`src/rtl/reg_file_pkg.sv`:
```
// Shared defaults and width derivations for the scoreboarded register file.
package reg_file_pkg;

   localparam int DEF_DATA_W   = 16;
   localparam int DEF_NUM_REGS = 4;

   function automatic int addr_w(input int num_regs);
      return (num_regs <= 2) ? 1 : $clog2(num_regs);
   endfunction

   function automatic int be_w(input int data_w);
      return data_w / 8;
   endfunction

endpackage

```
`src/rtl/reg_file_scoreboard.sv`:
```
// Busy-bit tracking for the register file: reserve sets, write completion clears,
// and a one-cycle error pulse when an already-busy register is reserved again.
module reg_file_scoreboard
   import reg_file_pkg::*;
#(
   parameter int NUM_REGS = DEF_NUM_REGS,
   parameter int ZERO_REG = 0,
   localparam int ADDR_W  = addr_w(NUM_REGS)
) (
   input  logic              clk,
   input  logic              rst_n,
   input  logic              wr_en_i,
   input  logic [ADDR_W-1:0] wr_adr_i,
   input  logic              rsv_en_i,
   input  logic [ADDR_W-1:0] rsv_adr_i,
   input  logic              rd_en_i,
   input  logic [ADDR_W-1:0] rd_adr1_i,
   input  logic [ADDR_W-1:0] rd_adr2_i,
   output logic              rd_busy1_o,
   output logic              rd_busy2_o,
   output logic              rsv_err_o
);

   logic [NUM_REGS-1:0] busy_q, busy_d;
   logic                err_d, err_q;
   logic                busy1_q, busy2_q;

   // Clear before set so a same-edge reserve beats the write completion.
   always_comb begin
      busy_d = busy_q;
      if (wr_en_i)
         busy_d[wr_adr_i] = 1'b0;
      if (rsv_en_i)
         busy_d[rsv_adr_i] = 1'b1;
      if (ZERO_REG != 0)
         busy_d[0] = 1'b0;
      err_d = rsv_en_i && busy_q[rsv_adr_i] && !(wr_en_i && (wr_adr_i == rsv_adr_i));
   end

   always_ff @(posedge clk or negedge rst_n) begin
      if (!rst_n) begin
         busy_q  <= '0;
         err_q   <= 1'b0;
         busy1_q <= 1'b0;
         busy2_q <= 1'b0;
      end else begin
         busy_q <= busy_d;
         err_q  <= err_d;
         if (rd_en_i) begin
            busy1_q <= busy_d[rd_adr1_i];
            busy2_q <= busy_d[rd_adr2_i];
         end
      end
   end

   assign rd_busy1_o = busy1_q;
   assign rd_busy2_o = busy2_q;
   assign rsv_err_o  = err_q;

endmodule

```
`src/rtl/reg_file_sb.sv`:
```
// Register file with byte-enabled writes, two registered read ports with
// write-first bypass, and a busy scoreboard for reserved registers.
module reg_file_sb
   import reg_file_pkg::*;
#(
   parameter int DATA_W   = DEF_DATA_W,
   parameter int NUM_REGS = DEF_NUM_REGS,
   parameter int ZERO_REG = 0,
   localparam int ADDR_W  = addr_w(NUM_REGS),
   localparam int BE_W    = be_w(DATA_W)
) (
   input  logic              clk,
   input  logic              reset,
   input  logic              write_en,
   input  logic [ADDR_W-1:0] write_adr,
   input  logic [DATA_W-1:0] write_data,
   input  logic [BE_W-1:0]   write_be,
   input  logic              read_en,
   input  logic [ADDR_W-1:0] read_adr1,
   input  logic [ADDR_W-1:0] read_adr2,
   output logic [DATA_W-1:0] read_data1,
   output logic [DATA_W-1:0] read_data2,
   output logic              read_busy1,
   output logic              read_busy2,
   input  logic              rsv_en,
   input  logic [ADDR_W-1:0] rsv_adr,
   output logic              rsv_err
);

   logic [NUM_REGS-1:0][DATA_W-1:0] regs_q, regs_d;
   logic [DATA_W-1:0]               rd1_q, rd2_q;

   // regs_d is the post-write view, which also feeds the read bypass.
   always_comb begin
      regs_d = regs_q;
      if (write_en) begin
         for (int k = 0; k < BE_W; k++)
            if (write_be[k])
               regs_d[write_adr][8*k +: 8] = write_data[8*k +: 8];
      end
      if (ZERO_REG != 0)
         regs_d[0] = '0;
   end

   always_ff @(posedge clk or negedge reset) begin
      if (!reset) begin
         regs_q <= '0;
         rd1_q  <= '0;
         rd2_q  <= '0;
      end else begin
         regs_q <= regs_d;
         if (read_en) begin
            rd1_q <= regs_d[read_adr1];
            rd2_q <= regs_d[read_adr2];
         end
      end
   end

   assign read_data1 = rd1_q;
   assign read_data2 = rd2_q;

   reg_file_scoreboard #(
      .NUM_REGS (NUM_REGS),
      .ZERO_REG (ZERO_REG)
   ) u_sb (
      .clk        (clk),
      .rst_n      (reset),
      .wr_en_i    (write_en),
      .wr_adr_i   (write_adr),
      .rsv_en_i   (rsv_en),
      .rsv_adr_i  (rsv_adr),
      .rd_en_i    (read_en),
      .rd_adr1_i  (read_adr1),
      .rd_adr2_i  (read_adr2),
      .rd_busy1_o (read_busy1),
      .rd_busy2_o (read_busy2),
      .rsv_err_o  (rsv_err)
   );

endmodule
```
`config.mk`:
```
export PLATFORM = asap7
export DESIGN_NAME = reg_file_sb
export DESIGN_NICKNAME = d
export VERILOG_FILES = /design/src/rtl/reg_file_pkg.sv /design/src/rtl/reg_file_scoreboard.sv /design/src/rtl/reg_file_sb.sv
export SDC_FILE = /design/constraint.sdc
export NUM_CORES = 1
export LEC_CHECK = 0
export ABC_AREA = 1
export BUFFER_PORTS_ARGS = -buffer_cell BUFx3_ASAP7_75t_R
export CAP_MARGIN = 20
export CORE_MARGIN = 1
export CORE_UTILIZATION = 55
export CORNER = BC
export CTS_CLUSTER_SIZE = 30
export DETAILED_ROUTE_END_ITERATION = 10
export PLACE_DENSITY = 0.88
export SETUP_SLACK_MARGIN = 50.0
export SLEW_MARGIN = 20
export SYNTH_ARGS = -nofsm -noshare
export SYNTH_HDL_FRONTEND = slang
export SYNTH_SLANG_ARGS = --single-unit
```
`constraint.sdc`:
```
# times in ps, capacitances in fF
create_clock -name clk -period 176 [get_ports clk]
set_input_delay 52.8 -clock clk [delete_from_list [all_inputs] [get_ports clk]]
set_output_delay 52.8 -clock clk [all_outputs]
set_load 5 [all_outputs]
```
==> impl_metrics.ini, run 1 <==
[power_and_ir_drop]
power.leakage_nw = 75.59
peakVddDrop_mv = 6.293
power.density_nw_per_um2 = 21640

[cts]
htree_levels = 3
clkSlewWorstSetupHoldPaths_ps = 24
cts_tree = built
cts_buffer_depth = 2
clkLatencyLatePin_ps = 51
clockRootBuffer = BUFx4
cts_buffers = 9
clock-sinks = 103

[critical_path]
r2r_slack_ps = 56
cp_max_fo = 2
cp.arrival_ps = 125
crit-reg2reg-capture = u_sb.rd_busy1_o
cp-end-kind = output port
crit_path_start_kind = register
cp.required_ps = 123
worstSetupPathType = register to output port
rr_startpoint = u_sb.busy_q[3]
rr_worst_depth = 5

[drt]
wl_m3_mm = 1.302
drc = 0
first_iter_violations = 152
drt-m2-wl_um = 751
wl_per_cell_um = 2.072
dr.pass1.iters = 4
totalWireLength_mm = 2.424
vias = 8044
drtAntennaViolNets = 0
wl_m4_um = 310
vias_per_cell = 6.875

[global_route]
grt_overflow = 0
grt_pass1_wl_mm = 3.828
grt_pass1_vias = 7522
track_usage = 0.1221
grt_max_degree = 35

[cells_and_area]
layout_commonest_cell = BUFx3
antenna_cells = 0
syn2layout_area_growth_pct = 33.90
fin_nets = 1099
utilization = 0.7480
nFillCells = 712
mostFrequentLayoutCells = 223 x BUFx3, 143 x AOI21x1, 103 x DFFASRHQNx1, 103 x TIEHIx1, 97 x OAI21x1
stdcell_area_um2 = 136.9
layout-drive-gt1-share = 0.3869

[sta]
rsz0062_at_grt = true
fin_crit_sh = 1.009
finalMaxSlewViolations = 0
worstMarginPinSlew_ps = 76.35
fmax_mhz = 5633
setup_violations = 1
relSlewSlack = 0.7614
fin_tns_setup_ps = -1.511
clock-skew-final_ps = 3.380
setup_slack_ps = -1.511
final_hold_viol_count = 0
min_period_ps = 177.5

[yosys]
ys_ff_latch = 103
synth_top_cell_by_area = DFFASRHQNx1
synth_cell_types = 27
synth_top_area_share = 0.3820
seq_area_frac_synth = 0.3820
syn_avg_cell_area_um2 = 0.1395
yosys-top-cells-area = DFFASRHQNx1 38%, AOI21x1 16%, OAI21x1 11%
syn-cell-area_um2 = 102.2
yosys_warnings = 1
syn_inst = 733

[floorplan]
rows = 50
num_io_pins = 66
die_h_um = 15.63
core_area_um2 = 183.0
die_w_um = 15.63
start_util = 0.5586
die-area_um2 = 244.4

[worst_hold_path]
holdCritPathClass = input pin to asynchronous set/reset pin

[run_status]
failed_checks = setup timing
status = finished with violations

[run]
cap_violations = 0

[placed_design]
post-dp-hpwl_mm = 1.614
dpl_cell_area_um2 = 125.4
gp_congestion = 0.5913
io_buffers = 65
==> cell type report <==
class	count	area, µm²	share of cell area
clock buffers	13	1.677	0.01225
repair inverters	2	0.1895	0.001385
tie cells	103	4.505	0.03291
flip-flops and latches	103	39.05	0.2853
well taps	100	2.916	0.02130
inverters	90	4.345	0.03174
repair buffers	266	26.01	0.1900
multi-input cells	493	58.19	0.4251
==> what timing repair did <==
action	CTS	global route
endpoints found under the setup margin	114	91
cloned	4	0
pin swaps	72	42
setup buffers	40	22
hold buffers	0	0
resized for setup	56	22
==> stage by stage <==
stage | instances | worst slack, ps | power (mW) | hold WS (ps)
2_1_floorplan | 835 | -11.19 | 1.941 | 35.90
3_3_place_gp | 1091 | -22.33 | 2.249 | 46.26
3_5_place_dp | 1091 | -24.69 | 2.265 | 46.39
4_1_cts | 1148 | -0.7555 | 2.880 | 5.619
5_1_grt | 1170 | -6.808 | 3.038 | 5.003
6_report | 1170 | -1.511 | 2.962 | 6.107
==> power by group <==
group / switching, mW / internal (mW)
sequential: 0.0663 / 0.997
combinational: 0.760 / 0.613
clock: 0.288 / 0.238
total: 1.11 / 1.85
==> kinds of logic (layout without fill, tap and decap cells) <==
group	after synthesis	in the layout	synth area share
AOI/OAI and AO/OA	282	282	0.3131
xor gates and xnor gates	1	1	0.001569
buffers and inverters	136	371	0.08686
DFF	103	103	0.3820
other	1	103	0.0004279
and+or+nand+nor	210	210	0.2161
==> Yosys cell counts <==
cell type / count
AOI21x1: 143
DFFASRHQNx1: 103
OAI21x1: 97
INVx1: 85
NOR2x1: 80
NAND2x1: 54
BUFx2: 26
AO21x1: 25
NAND3x1: 24
OA21x2: 15
NOR2x2: 13
OR3x1: 12
BUFx3: 9
NAND2x2: 8
AND2x2: 7
NOR3x1: 7
BUFx12f: 5
BUFx6f: 5
AND2x4: 4
INVx2: 4
AOI211x1: 1
BUFx4: 1
INVx5: 1
OA211x2: 1
OR2x2: 1
TIEHIx1: 1
XNOR2x2: 1
==> metal layers <==
| layer | GRT usage | vias up | part of all wire |
|---|---|---|---|
| M1 | - | 2946 | - |
| M2 | 0.2778 | 4404 | 0.31 |
| M3 | 0.2627 | 631 | 0.54 |
| M4 | 0.02496 | 63 | 0.13 |
| M5 | 0.02762 | 0 | 0.024 |
| M6 | 0 | 0 | 0 |
| M7 | 0 | - | 0 |
==> sequential cells by signal, summed over array words and instances, names as in the netlist <==
| name | count |
|---|---|
| u_sb.rd_busy2_o | 1 |
| u_sb.rsv_err_o | 1 |
| read_data1 | 16 |
| u_sb.busy_q | 4 |
| regs_q | 64 |
| u_sb.rd_busy1_o | 1 |
| read_data2 | 16 |
==> worst max-delay path: stages (launching register included) <==
cell and delay (ps):
DFFASRHQNx1 46, INVx2 12, BUFx6f 16
==> worst max-delay path by stage <==
stage | to | slack [ps] | startpoint | cells after the start
floorplan | read_data2[2] | -11 | write_adr[1] | 9
global placement | read_data1[6] | -22 | write_adr[0] | 9
detailed placement | read_data1[0] | -25 | write_adr[0] | 9
CTS | read_data1[4] | -0.8 | read_data1[4] | 2
global route | read_data2[15] | -7 | read_data2[15] | 2
finish | read_data2[15] | -2 | read_data2[15] | 2
(Power assumes the default switching activity.)
==> run 2: changes to the inputs <==
--- a/config.mk
+++ b/config.mk
@@ -7,13 +7,14 @@
 export LEC_CHECK = 0
 export ABC_AREA = 1
 export BUFFER_PORTS_ARGS = -buffer_cell BUFx3_ASAP7_75t_R
-export CAP_MARGIN = 20
+export CAP_MARGIN = 40
 export CORE_MARGIN = 1
 export CORE_UTILIZATION = 55
 export CORNER = BC
 export CTS_CLUSTER_SIZE = 30
 export DETAILED_ROUTE_END_ITERATION = 10
 export PLACE_DENSITY = 0.88
+export REMOVE_ABC_BUFFERS = 1
 export SETUP_SLACK_MARGIN = 50.0
 export SLEW_MARGIN = 20
 export SYNTH_ARGS = -nofsm -noshare
==> impl_metrics.ini, run 2 (synthesized netlist as in run 1, its figures left out) <==
[critical_path]
cp.required_ps = 123
startpoint = read_data2[1]
worstSetupPathType = register to output port
cp_max_fo = 2
cp.depth = 2
rr_startpoint = regs_q[60]
crit_buf_inv = 2
cp-endpoint = read_data2[1]
crit_path_max_incr_delay_ps = 47
crit-reg2reg-capture = read_data1[12]
cp.arrival_ps = 126
cpLargestDelayFamily = flip-flops
cp-end-kind = output port
slowest_stage = DFFASRHQNx1
r2r_slack_ps = 52
crit_path_start_kind = register
rr_worst_depth = 5
path_cells = INVx2, BUFx6f

[floorplan]
rows = 50
core_area_um2 = 183.0
die-area_um2 = 244.4
die_w_um = 15.63
die_h_um = 15.63
num_io_pins = 66
start_util = 0.5586

[cells_and_area]
mostFrequentLayoutCells = 211 x BUFx3, 143 x AOI21x1, 103 x DFFASRHQNx1, 103 x TIEHIx1, 97 x OAI21x1
fin_nets = 1090
syn2layout_area_growth_pct = 34.10
layout-drive-gt1-share = 0.3741
largest_register = regs_q
stdcell_area_um2 = 137.1
largest_reg_flops = 64
layout_commonest_cell = BUFx3
antenna_cells = 0
final_cells = 1164
nFillCells = 719

[sta]
fmax_mhz = 5599
final_hold_viol_count = 0
rsz0062_at_grt = true
finalMaxSlewViolations = 0
clock-skew-final_ps = 3.621
worstMarginPinSlew_ps = 91.09
relSlewSlack = 0.7153
setup_slack_ps = -2.617
min_period_ps = 178.6
setup_violations = 5
fin_crit_sh = 1.015

[placed_design]
gp_congestion = 0.5952
dpl.cell_count = 1083
pre_cts_ws_ps = -30.19
post-dp-hpwl_mm = 1.640
dpl_cell_area_um2 = 123.4
io_buffers = 65

[drt]
vias = 8391
first_iter_violations = 137
dr.pass1.iters = 4
totalWireLength_mm = 2.730
drc = 0
wl_per_cell_um = 2.345
vias_per_cell = 7.209
drtAntennaViolNets = 0

[global_route]
grt_pass1_vias = 7732
grt_util_m4 = 0.02576
grt_pass1_wl_mm = 4.033
grt_most_used_layer = M2
m2_usage = 0.2891
use_m3 = 0.2849
track_usage = 0.1304
grt_max_degree = 35
grt_overflow = 0

[cts]
cts_tree = built
clkSlewWorstSetupHoldPaths_ps = 22
clockRootBuffer = BUFx4
cts_buffer_depth = 2
cts_buffers = 9
clkLatencyLatePin_ps = 51
htree_levels = 3
clock-sinks = 103

[power_and_ir_drop]
power.leakage_nw = 75.86
p_total_mw = 2.960
power.density_nw_per_um2 = 21590
peakVddDrop_mv = 6.578

[run_status]
status = finished with violations
failed_checks = setup timing

[worst_hold_path]
holdCritPathClass = input pin to asynchronous set/reset pin

[run]
cap_violations = 0
==> run 2: cell types whose count changed in the layout (fill, tap and decap cells not counted), sizes merged <==
cell,delta
INV,+1
BUF,-7
==> run 2: area by class of cell <==
type	instances	area [µm²]	share of cell area
Multi-Input combinational cell	493	58.50	0.4267
Sequential cell	103	39.05	0.2848
Timing Repair Buffer	258	25.91	0.1890
Tie cell	103	4.505	0.03287
Inverter	90	4.359	0.03180
Tap cell	100	2.916	0.02127
Clock buffer	14	1.545	0.01127
Clock inverter	2	0.1604	0.001170
Timing Repair inverter	1	0.1458	0.001064
==> run 2: routing by layer <==
| layer | wire (µm) | share of wire |
|---|---|---|
| M7 | 0 | 0 |
| M6 | 0 | 0 |
| M5 | 85 | 0.031 |
| M4 | 359 | 0.13 |
| M3 | 1465 | 0.54 |
| M2 | 820 | 0.30 |
==> run 2: worst min-delay path by stage <==
stage / start / end / slack (ps) / depth (start not counted)
after detailed placement: read_data1[12] / read_data1[12] / 46 / 3
after CTS: reset / regs_q[39] / 9 / 2
after global placement: read_data1[6] / read_data1[6] / 46 / 3
after floorplan: reset / read_data1[0] / 36 / 0
after global routing: reset / regs_q[39] / 7 / 2
final: reset / regs_q[39] / 9 / 2
==> run 2: metrics by stage <==
stage / utilization / setup TNS, ps / hold WS [ps]
after global placement: 0.6743 / -1191 / 46.42
final: 0.7492 / -7.125 / 8.674
after floorplan: - / -1876 / 35.90
after CTS: 0.7277 / -7.272 / 9.191
after detailed placement: 0.6743 / -1297 / 46.48
after global routing: 0.7492 / -125.7 / 6.762
==> run 2: power by group <==
| group | internal [mW] | leakage [nW] | switching [mW] |
|---|---|---|---|
| Combinational | 0.594 | 62.0 | 0.778 |
| Clock | 0.215 | 1.31 | 0.306 |
| Sequential | 0.997 | 12.6 | 0.0700 |
==> run 2: what timing repair did <==
action,in CTS,in global routing
setup buffers,29,33
pin swaps,124,96
endpoints found under the hold margin,9,0
cloned,2,0
gates resized for setup,95,32
hold buffers,1,0
endpoints found under the setup margin,113,93
==> run 3: changes to the inputs <==
--- a/config.mk
+++ b/config.mk
@@ -5,15 +5,14 @@
 export SDC_FILE = /design/constraint.sdc
 export NUM_CORES = 1
 export LEC_CHECK = 0
-export ABC_AREA = 1
 export BUFFER_PORTS_ARGS = -buffer_cell BUFx3_ASAP7_75t_R
 export CAP_MARGIN = 40
 export CORE_MARGIN = 1
-export CORE_UTILIZATION = 55
+export CORE_UTILIZATION = 54
 export CORNER = BC
 export CTS_CLUSTER_SIZE = 30
 export DETAILED_ROUTE_END_ITERATION = 10
-export PLACE_DENSITY = 0.88
+export PLACE_DENSITY = 0.87
 export REMOVE_ABC_BUFFERS = 1
 export SETUP_SLACK_MARGIN = 50.0
 export SLEW_MARGIN = 20
==> impl_metrics.ini, run 3 <==
[yosys]
syn_inst = 639
synth_cell_types = 37
syn-cell-area_um2 = 89.10
syn_avg_cell_area_um2 = 0.1394
yosys-top-cells-area = DFFASRHQNx1 44%, AO21x1 5.3%, INVx1 5.3%
synth_top_cell_by_area = DFFASRHQNx1
synthArstFlopShare = 1.000
yosys_warnings = 1
yosysMostFrequentCell = INVx1
synth_top_area_share = 0.4382
seq_area_frac_synth = 0.4382
synthTopCellsByCount = 108 x INVx1, 103 x DFFASRHQNx1, 54 x AO21x1, 37 x OA211x2, 32 x BUFx2
ys.flop_type = DFFASRHQNx1
ys_ff_latch = 103

[power_and_ir_drop]
power.leakage_nw = 68.47
peakVddDrop_mv = 7.898
p_total_mw = 2.849
power.density_nw_per_um2 = 23440

[floorplan]
die_h_um = 14.85
die_w_um = 14.85
rows = 47
num_io_pins = 66
start_util = 0.5486
die-area_um2 = 220.4
core_area_um2 = 162.4

[drt]
first_iter_violations = 245
totalWireLength_mm = 2.750
vias_per_cell = 7.899
drc = 0
drtAntennaViolNets = 0
vias = 8278
dr.pass1.iters = 4
wl_per_cell_um = 2.624

[placed_design]
post-dp-hpwl_mm = 1.752
dpl.cell_count = 980
io_buffers = 65
dpl_cell_area_um2 = 111.0
gp_congestion = 0.6010

[critical_path]
cp_max_fo = 2
rr_worst_depth = 4
path_cells = INVx1, BUFx3
cp.depth = 2
cp.required_ps = 123
crit_path_start_kind = register
crit_buf_inv = 2
cp.arrival_ps = 129
crit_path_max_incr_delay_ps = 47
slowest_stage = DFFASRHQNx1
worstSetupPathType = register to output port
cpLargestDelayFamily = flip-flops
cp-end-kind = output port

[global_route]
grt_overflow = 0
track_usage = 0.1476
grt_pass1_vias = 7501
grt_pass1_wl_mm = 4.104
grt_max_degree = 28

[cells_and_area]
ff_latch_area_um2 = 39.05
multi_input_area_um2 = 42.49
mostFrequentLayoutCells = 180 x BUFx3, 103 x DFFASRHQNx1, 103 x TIEHIx1, 85 x INVx1, 52 x AO21x1
largest_register = regs_q
final_cells = 1048
stdcell_area_um2 = 121.6
fin_nets = 980
layout-drive-gt1-share = 0.4004
layout_commonest_cell = BUFx3
antenna_cells = 0
syn2layout_area_growth_pct = 36.43
largest_reg_flops = 64
nFillCells = 593

[sta]
fin_crit_sh = 1.035
final_hold_viol_count = 0
fmax_mhz = 5489
setup_slack_ps = -6.179
setup_violations = 20
min_period_ps = 182.2
clock-skew-final_ps = 6.043
finalMaxSlewViolations = 0
relSlewSlack = 0.7539
worstMarginPinSlew_ps = 78.74
rsz0062_at_grt = true

[run]
cap_violations = 0

[cts]
clock-sinks = 103
clkSlewWorstSetupHoldPaths_ps = 26
clkLatencyLatePin_ps = 54
htree_levels = 3
cts_tree = built
clockRootBuffer = BUFx4
cts_buffers = 9
cts_buffer_depth = 2

[run_status]
status = finished with violations
failed_checks = setup timing

[worst_hold_path]
holdCritPathClass = input pin to asynchronous set/reset pin
-- run 3: cell types whose count changed after synthesis, sizes merged, moves of 17 or more --
cell,delta
AND3,+21
AND4,+29
AO21,+29
AOI21,-120
INV,+18
NAND2,-33
NAND3,-21
NOR2,-76
OA211,+36
OAI21,-77
OR3,+17
-- run 3: metal layers --
metal	global-route usage	up-vias	wire (µm)	part of all wire
M7	0	-	0	0
M6	0	0	1	0.00036
M5	0.05247	2	132	0.048
M4	0.04019	153	479	0.17
M3	0.3112	1046	1401	0.51
M2	0.3159	4297	735	0.27
M1	-	2780	-	-
-- run 3: final cells by class --
class / count / share of cell area
tie cells: 103 / 0.03706
flip-flops and latches: 103 / 0.3212
clock buffers: 13 / 0.01475
multi-input cells: 379 / 0.3495
inverters: 108 / 0.04258
clock inverters: 3 / 0.002039
well taps: 94 / 0.02255
repair buffers: 245 / 0.2103
-- run 3: power by group --
part | switching (mW) | internal (mW) | leakage [nW] | total [mW]
combinational | 0.584 | 0.556 | 54.2 | 1.14
sequential | 0.102 | 1.02 | 12.6 | 1.12
clock | 0.315 | 0.274 | 1.70 | 0.589
-- run 3: cell families (layout without fill, tap and decap cells) --
| family | after synthesis | count (layout) | share of synthesized area |
|---|---|---|---|
| XOR/XNOR | 4 | 4 | 0.007200 |
| AO/OA/AOI/OAI | 207 | 207 | 0.2784 |
| other | 1 | 103 | 0.0004909 |
| buffers and inverters | 157 | 369 | 0.09786 |
| AND/OR/NAND/NOR | 167 | 168 | 0.1779 |
| flip-flops | 103 | 103 | 0.4382 |
-- run 3: timing repair --
action,CTS,global route
endpoints found under the hold margin,0,3
setup buffers,31,9
hold buffers,0,1
cloned,9,2
resized for setup,98,14
setup endpoints to repair,95,90
pin swaps,81,24
-- run 3: path summary, 6_finish.rpt --
| kind | startpoint | endpoint | slack, ps |
|---|---|---|---|
| setup / recovery | read_data2[12] | read_data2[12] | -6 |
| hold / removal | reset | regs_q[10] | 11 |
| setup reg to reg | regs_q[62] | read_data2[14] | 38 |
| hold reg to reg | regs_q[35] | regs_q[35] | 41 |
| max in group asynchronous | reset | regs_q[54] | 99 |
| min in group clk | write_data[10] | regs_q[10] | 14 |
-- run 3: per-stage QoR --
step	setup TNS (ps)	worst slack, ps	hold WS, ps	utilization
after global placement	-1374	-36.68	39.45	0.6836
after global routing	-200.9	-10.49	11.38	0.7485
after floorplan	-1483	-55.07	35.90	-
final	-48.12	-6.179	11.42	0.7485
after detailed placement	-1497	-39.15	40.07	0.6836
after CTS	-27.97	-3.472	4.572	0.7393
